File: src/rtl/oc3_popcount_ctrl.sv
// Popcount of a W-bit word using one external 3-input ones-counter, one group per cycle.
// Ports: clk, rst, start/din in, oc_a/b/c out, oc_y0/y1 in, busy/done/count out.
module oc3_popcount_ctrl #(
  parameter int W = 12
) (
  input  logic                     clk,
  input  logic                     rst,
  input  logic                     start,
  input  logic [W-1:0]             din,
  output logic                     oc_a,
  output logic                     oc_b,
  output logic                     oc_c,
  input  logic                     oc_y0,
  input  logic                     oc_y1,
  output logic                     busy,
  output logic                     done,
  output logic [$clog2(W+1)-1:0]   count
);

  localparam int G   = (W + 2) / 3;
  localparam int CW  = $clog2(W + 1);
  localparam int SW  = 3 * G;
  localparam int GCW = (G > 1) ? $clog2(G) : 1;

  typedef enum logic [1:0] {
    IDLE,
    RUN,
    DONE
  } state_t;

  state_t          state;
  state_t          state_nxt;
  logic [SW-1:0]   shift;
  logic [GCW-1:0]  grp;
  logic            last;
  logic [CW-1:0]   part;

  assign last = (grp == GCW'(G - 1));
  // partial sum never exceeds W, so narrowing is safe when CW < 2
  assign part = CW'({oc_y1, oc_y0});

  always_ff @(posedge clk or posedge rst) begin
    if (rst) begin
      state <= IDLE;
    end else begin
      state <= state_nxt;
    end
  end

  always_comb begin
    state_nxt = state;
    unique case (state)
      IDLE:    if (start) state_nxt = RUN;
      RUN:     if (last)  state_nxt = DONE;
      DONE:    state_nxt = IDLE;
      default: state_nxt = IDLE;
    endcase
  end

  always_comb begin
    busy = 1'b0;
    done = 1'b0;
    oc_a = 1'b0;
    oc_b = 1'b0;
    oc_c = 1'b0;
    unique case (state)
      RUN: begin
        busy = 1'b1;
        oc_a = shift[2];
        oc_b = shift[1];
        oc_c = shift[0];
      end
      DONE:    done = 1'b1;
      default: ;
    endcase
  end

  always_ff @(posedge clk or posedge rst) begin
    if (rst) begin
      shift <= '0;
      grp   <= '0;
      count <= '0;
    end else begin
      unique case (state)
        IDLE: begin
          if (start) begin
            shift <= SW'(din);
            grp   <= '0;
            count <= '0;
          end
        end
        RUN: begin
          count <= count + part;
          shift <= shift >> 3;
          grp   <= grp + 1'b1;
        end
        default: ;
      endcase
    end
  end

endmodule

File: config.mk
export PLATFORM = asap7
export DESIGN_NAME = oc3_popcount_ctrl
export DESIGN_NICKNAME = d
export VERILOG_FILES = /design/src/rtl/oc3_popcount_ctrl.sv
export SDC_FILE = /design/constraint.sdc
export NUM_CORES = 1
export LEC_CHECK = 0
export ABC_AREA = 1
export BUFFER_PORTS_ARGS = -buffer_cell BUFx4_ASAP7_75t_R
export CORE_ASPECT_RATIO = 0.7
export CORE_UTILIZATION = 25
export CORNER = BC
export DETAILED_ROUTE_END_ITERATION = 10
export GPL_TIMING_DRIVEN = 0
export PLACE_DENSITY = 0.48
export REMOVE_ABC_BUFFERS = 1
export SLEW_MARGIN = 40
export SYNTH_ARGS = -nofsm -noshare
export SYNTH_HDL_FRONTEND = slang
export SYNTH_SLANG_ARGS = --single-unit
File: constraint.sdc
# times in ps, capacitances in fF
create_clock -name clk -period 240 [get_ports clk]
set_input_delay 24 -clock clk [delete_from_list [all_inputs] [get_ports clk]]
set_output_delay 24 -clock clk [all_outputs]
set_load 1 [all_outputs]
==> reports/metrics.csv, run 1 <==
metric;value;unit
rsz0062_at_grt;false;
worstMarginPinSlew;127;ps
final_layout_size_suffix_gt1_frac;0.226;
die_w;12.1;µm
clk_pin_slew;25;ps
cts.htree.levels;1;
die_area;109;µm²
hold_end;shift[10]$_DFFE_PP0P_;
setup_tns;0;ps
die_h;9.04;µm
rrSetupSlack;38;ps
cts_max_path_buffers;2;
overflow;0;
vias_per_cell;5.07;
holdPathStages;3;
grt_max_degree;21;
row_count;25;
synth.avg_cell_area;0.143;µm²
finalSetupViolCount;0;
drt_iter0_drc;15;
cts_buffers;3;
clock-sinks;20;
p_leak;0.00989;µW
cp.required;216;ps
path_cells;NAND2x2 -> NOR2x1 -> BUFx4;
cap_violations;0;
wire_per_inst;1.38;µm
cts_root_buffer;BUFx2;
cp_top_family;flip-flops;
cp.buffers_inverters;1;
hold_viol_final;0;
placed_cells;213;
wl_m2;135;µm
ios;26;
wl;301;µm
reg2reg_depth;4;
r2r-end;shift[5]$_DFFE_PP0P_;
fmax;4.53;GHz
ant_nets;0;
ir_drop;0.00722;V
critPathLaunchType;register;
first_pass_iters;2;
gp_congestion;0.479;
status;finished, final reports clean;
grt_pass1_vias;1127;
yosysUniqueCellTypes;21;
slowest_stage;DFFASRHQNx1;
period_needed;221;ps
finalCritPeriodShare;0.920;
hpwl;226;µm
crit_fanout;14;
holdCritStartpoint;din[10];
synth_warnings;1;
nets;187;
final_cell_mix;BUFx4 (25), NOR2x1 (23), INVx1 (22);
synth-seq-cells;20;
cts_tree;built;
port_buffers;25;
area_growth;26.0;%
grt_pass1_wl;510;µm
reg2reg_from;state[1]$_DFFE_PP0P_;
drv_slew;0;
crit_type;reg -> out;
syn_area;17.7;µm²
finClkSkew;2.23;ps
synth_top_area_frac;0.428;
layout_commonest_cell;BUFx4;
synth_top_cell_by_area;DFFASRHQNx1;
ctsHoldBuffers;0;
yosys-top-cells-area;DFFASRHQNx1 (43%), NOR2x1 (11%), NAND2x1 (7.9%), NOR3x1 (6.3%), INVx1 (5.4%);
wl_m4;28;µm
hold_path.class;in -> reg;
endpoint_kind;output pin;
grtUsageTotal;0.0373;
p_per_area;34600;nW/µm²
max_stage_delay;74;ps
m3WireLength;126;µm
diodes;0;
routed-via-count;1105;
relSlewSlack;0.602;
syn_inst;124;
drcViolationCount;0;
arrival;197;ps
fin_cells;218;
clk_latency;34;ps
initial_core_util;0.263;
core;67.4;µm²
yosysSeqAreaShare;0.428;
## power by group
group          switching, µW  internal, µW
combinational            251           189
clock                   38.3          35.7
sequential              54.4           204
total                    344           429
## registers in the layout, summed over array words and instances, names as in the netlist
name	cells
grp	2
shift	12
count	4
state	2
## what timing repair did
action / CTS / global route
setup buffers: 1 / 0
setup endpoints to repair: 3 / 0
endpoints found under the hold margin: 0 / 0
resized for setup: 1 / 0
## logic make-up after synthesis
kind of cell | Yosys count | synth area share
AOI/OAI and AO/OA | 21 | 0.146
other | 1 | 0.00247
and+or+nand+nor | 50 | 0.279
xor gates and xnor gates | 3 | 0.0272
buffers and inverters | 28 | 0.106
DFF | 20 | 0.428
adders and majority gates | 1 | 0.0115
## per-layer routing
metal | track usage | vias to the layer above | part of all wire
M1 | - | 443 | -
M2 | 0.0880 | 601 | 0.45
M3 | 0.0643 | 49 | 0.42
M4 | 0.0210 | 12 | 0.093
M5 | 0.00883 | 0 | 0.037
M6 | 0 | 0 | 0
M7 | 0 | - | 0
## cell usage after synthesis, drive strengths merged
cell type and n:
NOR2 24, INV 23, DFFASRHQN 20, NAND2 16, AOI21 8, NOR3 7
OAI21 6, BUF 5, OAI22 5, XOR2 3, AND2 2, AND3 1
AO21 1, AO22 1, FA 1, TIEHI 1
## worst max-delay path by stage
stage / endpoint / cells after the start / from
floorplan: oc_a / 3 / state[0]$_DFFE_PP0P_
global placement: oc_c / 4 / state[0]$_DFFE_PP0P_
detailed placement: oc_a / 4 / state[0]$_DFFE_PP0P_
CTS: oc_a / 3 / state[1]$_DFFE_PP0P_
global route: oc_a / 3 / state[1]$_DFFE_PP0P_
finish: oc_a / 3 / state[1]$_DFFE_PP0P_
## worst register-to-register path, stage by stage (launching register included)
cell	delay, ps
DFFASRHQNx1	75
INVx8	18
AOI21x1	59
NOR2x1	26
AOI21x1	13
## per-stage QoR
| step | instance area, µm² | setup slack (ps) | total power [µW] | utilization | hold slack (ps) |
|---|---|---|---|---|---|
| final | 22.3 | 19.1 | 773 | 0.331 | 2.67 |
| after global routing | 22.3 | 9.90 | 809 | 0.331 | 0.991 |
| after CTS | 22.3 | 17.5 | 782 | 0.331 | 1.86 |
| after detailed placement | 21.8 | 0.977 | 704 | 0.323 | 40.8 |
| after global placement | 21.8 | 2.29 | 702 | 0.323 | 40.5 |
| after floorplan | 17.8 | 39.7 | 610 | - | 23.5 |
## final cells by class
type / instances / area [µm²]
Multi-Input combinational cell: 75 / 8.27
Clock buffer: 4 / 0.394
Tap cell: 50 / 1.46
Sequential cell: 20 / 7.58
Inverter: 23 / 1.11
Timing Repair Buffer: 26 / 2.64
Tie cell: 20 / 0.875
Fill cell: 337 / 45.1
(Power assumes the default switching activity.)
==> run 2: changes to the inputs <==
--- a/config.mk
+++ b/config.mk
@@ -7,12 +7,13 @@
 export LEC_CHECK = 0
 export ABC_AREA = 1
 export BUFFER_PORTS_ARGS = -buffer_cell BUFx4_ASAP7_75t_R
+export CAP_MARGIN = 20
 export CORE_ASPECT_RATIO = 0.7
 export CORE_UTILIZATION = 25
 export CORNER = BC
 export DETAILED_ROUTE_END_ITERATION = 10
 export GPL_TIMING_DRIVEN = 0
-export PLACE_DENSITY = 0.48
+export PLACE_DENSITY_LB_ADDON = 0.3
 export REMOVE_ABC_BUFFERS = 1
 export SLEW_MARGIN = 40
 export SYNTH_ARGS = -nofsm -noshare
==> reports/metrics.csv, run 2 (synthesis gave the netlist of run 1 again) <==
metric;value;unit;change
routed-via-count;1059;;was 1105
wire_per_inst;1.32;µm;was 1.38 µm
diodes;0;;unchanged
grtUsageTotal;0.0356;;was 0.0373
max_stage_delay;75;ps;was 74 ps
clock-sinks;20;;unchanged
nets;190;;was 187
hold_end;shift[9]$_DFFE_PP0P_;;was shift[10]$_DFFE_PP0P_
crit_type;reg -> out;;unchanged
status;finished, final reports clean;;unchanged
hold_path.class;in -> reg;;unchanged
dp_slack;1.10;ps;was 0.977 ps
clk_pin_slew;28;ps;was 25 ps
grt_pass1_wl;496;µm;was 510 µm
vias_per_cell;4.79;;was 5.07
hold_viol_final;0;;unchanged
relSlewSlack;0.605;;was 0.602
wl_m2;134;µm;was 135 µm
cts_root_buffer;BUFx2;;unchanged
largestRegisters;shift: 12 flops, count: 4 flops;;unchanged
largest_reg_flops;12;;unchanged
wl;292;µm;was 301 µm
final_cell_mix;BUFx4 (25), NOR2x1 (23), INVx1 (22);;unchanged
critPathLaunchType;register;;unchanged
area_growth;27.1;%;was 26.0%
crit_fanout;14;;unchanged
power.net_switching;348;µW;was 344 µW
die_h;9.04;µm;unchanged
holdPathStages;3;;unchanged
period_needed;223;ps;was 221 ps
layout_commonest_cell;BUFx4;;unchanged
switching_share;0.454;;was 0.445
setup_ws;17.4;ps;was 19.1 ps
fin_util;0.334;;was 0.331
p_leak;0.0101;µW;was 0.00989 µW
row_count;25;;unchanged
grt_max_degree;21;;unchanged
die_area;109;µm²;unchanged
reg2reg_depth;5;;was 4
drt_iter0_drc;21;;was 15
ios;26;;unchanged
arrival;199;ps;was 197 ps
comb_power_share;0.584;;was 0.570
p_clk_frac;0.080;;was 0.096
r2r-end;shift[5]$_DFFE_PP0P_;;unchanged
rsz0062_at_grt;false;;unchanged
ir_drop;0.00704;V;was 0.00722 V
die_w;12.1;µm;unchanged
initial_core_util;0.263;;unchanged
path_cells;NAND2x2 -> NOR2x1 -> BUFx4;;unchanged
p_int;418;µW;was 429 µW
drcViolationCount;0;;unchanged
cts.htree.levels;1;;unchanged
overflow;0;;unchanged
port_buffers;25;;unchanged
reg2reg_from;state[1]$_DFFE_PP0P_;;unchanged
wl_m4;20;µm;was 28 µm
cts_max_path_buffers;2;;unchanged
p_per_area;34000;nW/µm²;was 34600 nW/µm²
fmax;4.49;GHz;was 4.53 GHz
hpwl;220;µm;was 226 µm
finalCritPeriodShare;0.928;;was 0.920
cap_violations;0;;unchanged
slowest_stage;DFFASRHQNx1;;unchanged
holdCritStartpoint;din[9];;was din[10]
ant_nets;0;;unchanged
core;67.4;µm²;unchanged
cp.required;216;ps;about the same
cts_tree;built;;unchanged
finClkSkew;3.52;ps;was 2.23 ps
top_register;shift;;unchanged
grt_pass1_vias;1066;;was 1127
rrSetupSlack;52;ps;was 38 ps
cts_buffers;3;;unchanged
clk_latency;36;ps;was 34 ps
drv_slew;0;;unchanged
final_layout_size_suffix_gt1_frac;0.240;;was 0.226
gp_congestion;0.489;;was 0.479
first_pass_iters;3;;was 2
m3WireLength;124;µm;was 126 µm
endpoint_kind;output pin;;unchanged
finalSetupViolCount;0;;unchanged
worstMarginPinSlew;126;ps;was 127 ps
power_frac_seq;0.336;;was 0.334
setup_tns;0;ps;unchanged
==> run 2: changes by cell type in the layout (fill, tap and decap cells not counted) <==
cell    change
BUFx2       +2
BUFx6f      +1
BUFx8       -1
INVx3       +1
==> run 2: what timing repair did <==
action | CTS | global route
hold endpoints to repair | 2 | 0
endpoints found under the setup margin | 3 | 0
resized for setup | 1 | 0
hold buffers | 2 | 0
setup buffers | 1 | 0
==> run 2: critical path: cells and delay by family (launching register included) <==
family	cells	cell delay, ps
buffers and inverters	1	21
DFF	1	75
and+or+nand+nor	2	63
==> run 2: layout make-up <==
| type | instances | area [µm²] |
|---|---|---|
| fill | 351 | 44.9 |
| multi-input combinational | 75 | 8.27 |
| sequential | 20 | 7.58 |
| timing repair buffer | 29 | 2.93 |
| tap | 50 | 1.46 |
| inverter | 23 | 1.11 |
| tie | 20 | 0.875 |
| clock buffer | 3 | 0.219 |
| clock inverter | 1 | 0.0729 |
==> run 2: metrics by stage <==
stage,power [µW],area (µm²),hold WS (ps),cells
2_1_floorplan,610,17.8,23.5,138
3_3_place_gp,702,21.8,40.6,213
3_5_place_dp,709,21.9,40.7,214
4_1_cts,775,22.5,0.0717,221
5_1_grt,800,22.5,0.605,221
6_report,765,22.5,0.981,221
==> run 2: metal layers <==
metal | GRT usage | part of all wire
M2 | 0.0818 | 0.46
M3 | 0.0634 | 0.42
M4 | 0.0203 | 0.068
M5 | 0.00803 | 0.038
M6 | 0 | 0
M7 | 0 | 0
==> run 2: worst max path at each step <==
stage / start / endpoint / slack, ps
floorplan: state[0]$_DFFE_PP0P_ / oc_a / 40
global placement: state[0]$_DFFE_PP0P_ / oc_b / 3
detailed placement: state[0]$_DFFE_PP0P_ / oc_b / 1
CTS: state[1]$_DFFE_PP0P_ / oc_c / 18
global route: state[1]$_DFFE_PP0P_ / oc_c / 10
finish: state[1]$_DFFE_PP0P_ / oc_c / 17
==> run 2: power groups by stage <==
stage | Sequential [µW] | Clock (µW) | Combinational [µW]
final | 257 | 61.3 | 447
after global routing | 261 | 66.0 | 473
after CTS | 258 | 63.7 | 453
after detailed placement | 279 | 0 | 430
after global placement | 278 | 0 | 424
after floorplan | 273 | 0 | 337
==> run 3: changes to the inputs <==
--- a/config.mk
+++ b/config.mk
@@ -5,7 +5,6 @@
 export SDC_FILE = /design/constraint.sdc
 export NUM_CORES = 1
 export LEC_CHECK = 0
-export ABC_AREA = 1
 export BUFFER_PORTS_ARGS = -buffer_cell BUFx4_ASAP7_75t_R
 export CAP_MARGIN = 20
 export CORE_ASPECT_RATIO = 0.7
==> reports/metrics.csv, run 3 <==
metric;value;unit;change
crit_type;reg -> out;;unchanged
finalSetupViolCount;0;;unchanged
drv_slew;0;;unchanged
synth_commonest_cells;DFFASRHQNx1 (20), INVx1 (20), AO22x1 (8);;was NOR2x1 (23), INVx1 (22), DFFASRHQNx1 (20)
fin_cells;188;;was 221
critPathLaunchType;register;;unchanged
yosys.area_share.simple;0.104;;was 0.279
synth_top_cell_by_area;DFFASRHQNx1;;unchanged
cp.required;216;ps;about the same
grt_pass1_vias;1051;;was 1066
diodes;0;;unchanged
hold_viol_final;0;;unchanged
grt_max_degree;21;;unchanged
dp_slack;4.14;ps;was 1.10 ps
die_h;8.50;µm;was 9.04 µm
p_leak;0.00823;µW;was 0.0101 µW
synth.avg_cell_area;0.152;µm²;was 0.143 µm²
yosysSeqAreaShare;0.502;;was 0.428
reg2reg_from;state[0]$_DFFE_PP0P_;;was state[1]$_DFFE_PP0P_
synth_top_area_frac;0.502;;was 0.428
syn_inst;99;;was 124
yosys-top-cells-area;DFFASRHQNx1 (50%), AO22x1 (7.0%), AOI22x1 (6.8%), INVx1 (5.8%), AO32x1 (4.6%);;was DFFASRHQNx1 (43%), NOR2x1 (11%), NAND2x1 (7.9%), NOR3x1 (6.3%), INVx1 (5.4%)
wire_per_inst;1.58;µm;was 1.32 µm
m3WireLength;122;µm;was 124 µm
initial_core_util;0.263;;about the same
finalCritPeriodShare;0.896;;was 0.928
clk_pin_slew;25;ps;was 28 ps
largest_reg_flops;12;;unchanged
arrival;191;ps;was 199 ps
fmax;4.65;GHz;was 4.49 GHz
row_count;23;;was 25
wl_m4;35;µm;was 20 µm
relSlewSlack;0.607;;was 0.605
ios;26;;unchanged
vias_per_cell;5.56;;was 4.79
hold_ws;7.54;ps;was 0.981 ps
clk_latency;33;ps;was 36 ps
synth_compound_area_frac;0.276;;was 0.146
ctsHoldBuffers;0;;was 2
endpoint_kind;output pin;;unchanged
placed_cells;184;;was 214
hold_path.class;in -> reg;;unchanged
yosysUniqueCellTypes;22;;was 21
postCtsSetupBuffers;1;;unchanged
holdCritStartpoint;din[11];;was din[9]
period_needed;215;ps;was 223 ps
cts_buffers;3;;unchanged
core;57.3;µm²;was 67.4 µm²
grtUsageTotal;0.0412;;was 0.0356
synth_comb_area_leader;compound AO/OA/AOI/OAI gates;;was simple AND/OR/NAND/NOR gates
synth-main-ff-cell;DFFASRHQNx1;;unchanged
largestRegisters;shift: 12 flops, count: 4 flops;;unchanged
rsz0062_at_grt;false;;unchanged
cts.htree.levels;1;;unchanged
nets;162;;was 190
ant_nets;0;;unchanged
port_buffers;25;;unchanged
cts_max_path_buffers;2;;unchanged
synth_warnings;1;;unchanged
finClkSkew;3.01;ps;was 3.52 ps
cts_root_buffer;BUFx2;;unchanged
crit_fanout;16;;was 14
p_per_area;34200;nW/µm²;was 34000 nW/µm²
ir_drop;0.00824;V;was 0.00704 V
post_synth_xor_area_fraction;0;;was 0.0272
gp_congestion;0.512;;was 0.489
die_area;95.9;µm²;was 109 µm²
cts_tree;built;;unchanged
clock-sinks;20;;unchanged
setup_ws;25.1;ps;was 17.4 ps
cts_resized;0;;was 1
worstMarginPinSlew;126;ps;about the same
async_flop_share;1.00;;unchanged
final_cell_mix;BUFx4 (25), INVx1 (20), DFFASRHQNx1 (20), TIEHIx1 (20), AO22x1 (8);;was BUFx4 (25), NOR2x1 (23), INVx1 (22)
routed-via-count;1046;;was 1059
setup_tns;0;ps;unchanged
area_growth;30.2;%;was 27.1%
grt_pass1_wl;489;µm;was 496 µm
die_w;11.3;µm;was 12.1 µm
cp-startpoint;state[0]$_DFFE_PP0P_;;was state[1]$_DFFE_PP0P_
layout_commonest_cell;BUFx4;;unchanged
overflow;0;;unchanged
syn_area;15.1;µm²;was 17.7 µm²
drcViolationCount;0;;unchanged
first_pass_iters;3;;unchanged
synth_adder_area_share;0.0135;;was 0.0115
wl_m2;133;µm;was 134 µm
top_register;shift;;unchanged
status;finished, final reports clean;;unchanged
drt_iter0_drc;29;;was 21
cap_violations;0;;unchanged
final_layout_size_suffix_gt1_frac;0.261;;was 0.240
wl;297;µm;was 292 µm
hpwl;215;µm;was 220 µm
synth-seq-cells;20;;unchanged
total_power;672;µW;was 765 µW
run 3: where the power goes:
part           internal (µW)  switching [µW]
Combinational            185             162
Sequential               206            65.7
Clock                   17.2            36.1
Total                    408             264
run 3: cell type report:
class,instances,area [µm²]
Multi-Input combinational cell,52,5.95
Fill cell,285,37.7
Timing Repair Buffer,26,2.70
Tap cell,46,1.34
Inverter,21,0.991
Sequential cell,20,7.58
Tie cell,20,0.875
Clock buffer,3,0.219
run 3: metrics by stage:
step | util | cell area (µm²)
after detailed placement | 0.336 | 19.3
after floorplan | - | 15.4
after CTS | 0.343 | 19.7
after global routing | 0.343 | 19.7
final | 0.343 | 19.7
after global placement | 0.336 | 19.3
run 3: worst paths after layout:
kind	endpoint	cells after the start	slack, ps
worst max-delay path	oc_b	4	25
worst min-delay path	shift[11]$_DFFE_PP0P_	2	8
worst max register to register	count[3]$_DFFE_PP0P_	3	34
worst min register to register	shift[5]$_DFFE_PP0P_	1	38
max in group asynchronous	grp[0]$_DFFE_PP0P_	2	197
min in group asynchronous	count[1]$_DFFE_PP0P_	2	24
run 3: layer usage:
layer	part of all wire	track usage	vias up
M7	0	0	-
M3	0.41	0.0725	65
M6	0	0	0
M2	0.45	0.0990	571
M4	0.12	0.0239	7
M5	0.017	0.00648	0
M1	-	-	403
run 3: logic make-up (layout without fill, tap and decap cells):
logic type      count (synthesis)  after routing
simple gates                   18             18
buf+inv                        26             50
other cells                     1             20
compound gates                 33             33
flops                          20             20
fa+ha+maj                       1              1
run 3: worst max-delay path, cell delays in order, from the launching register on:
cell         delay (ps)
DFFASRHQNx1          75
INVx6                20
NAND2x1              26
NOR2x1               12
BUFx4                20
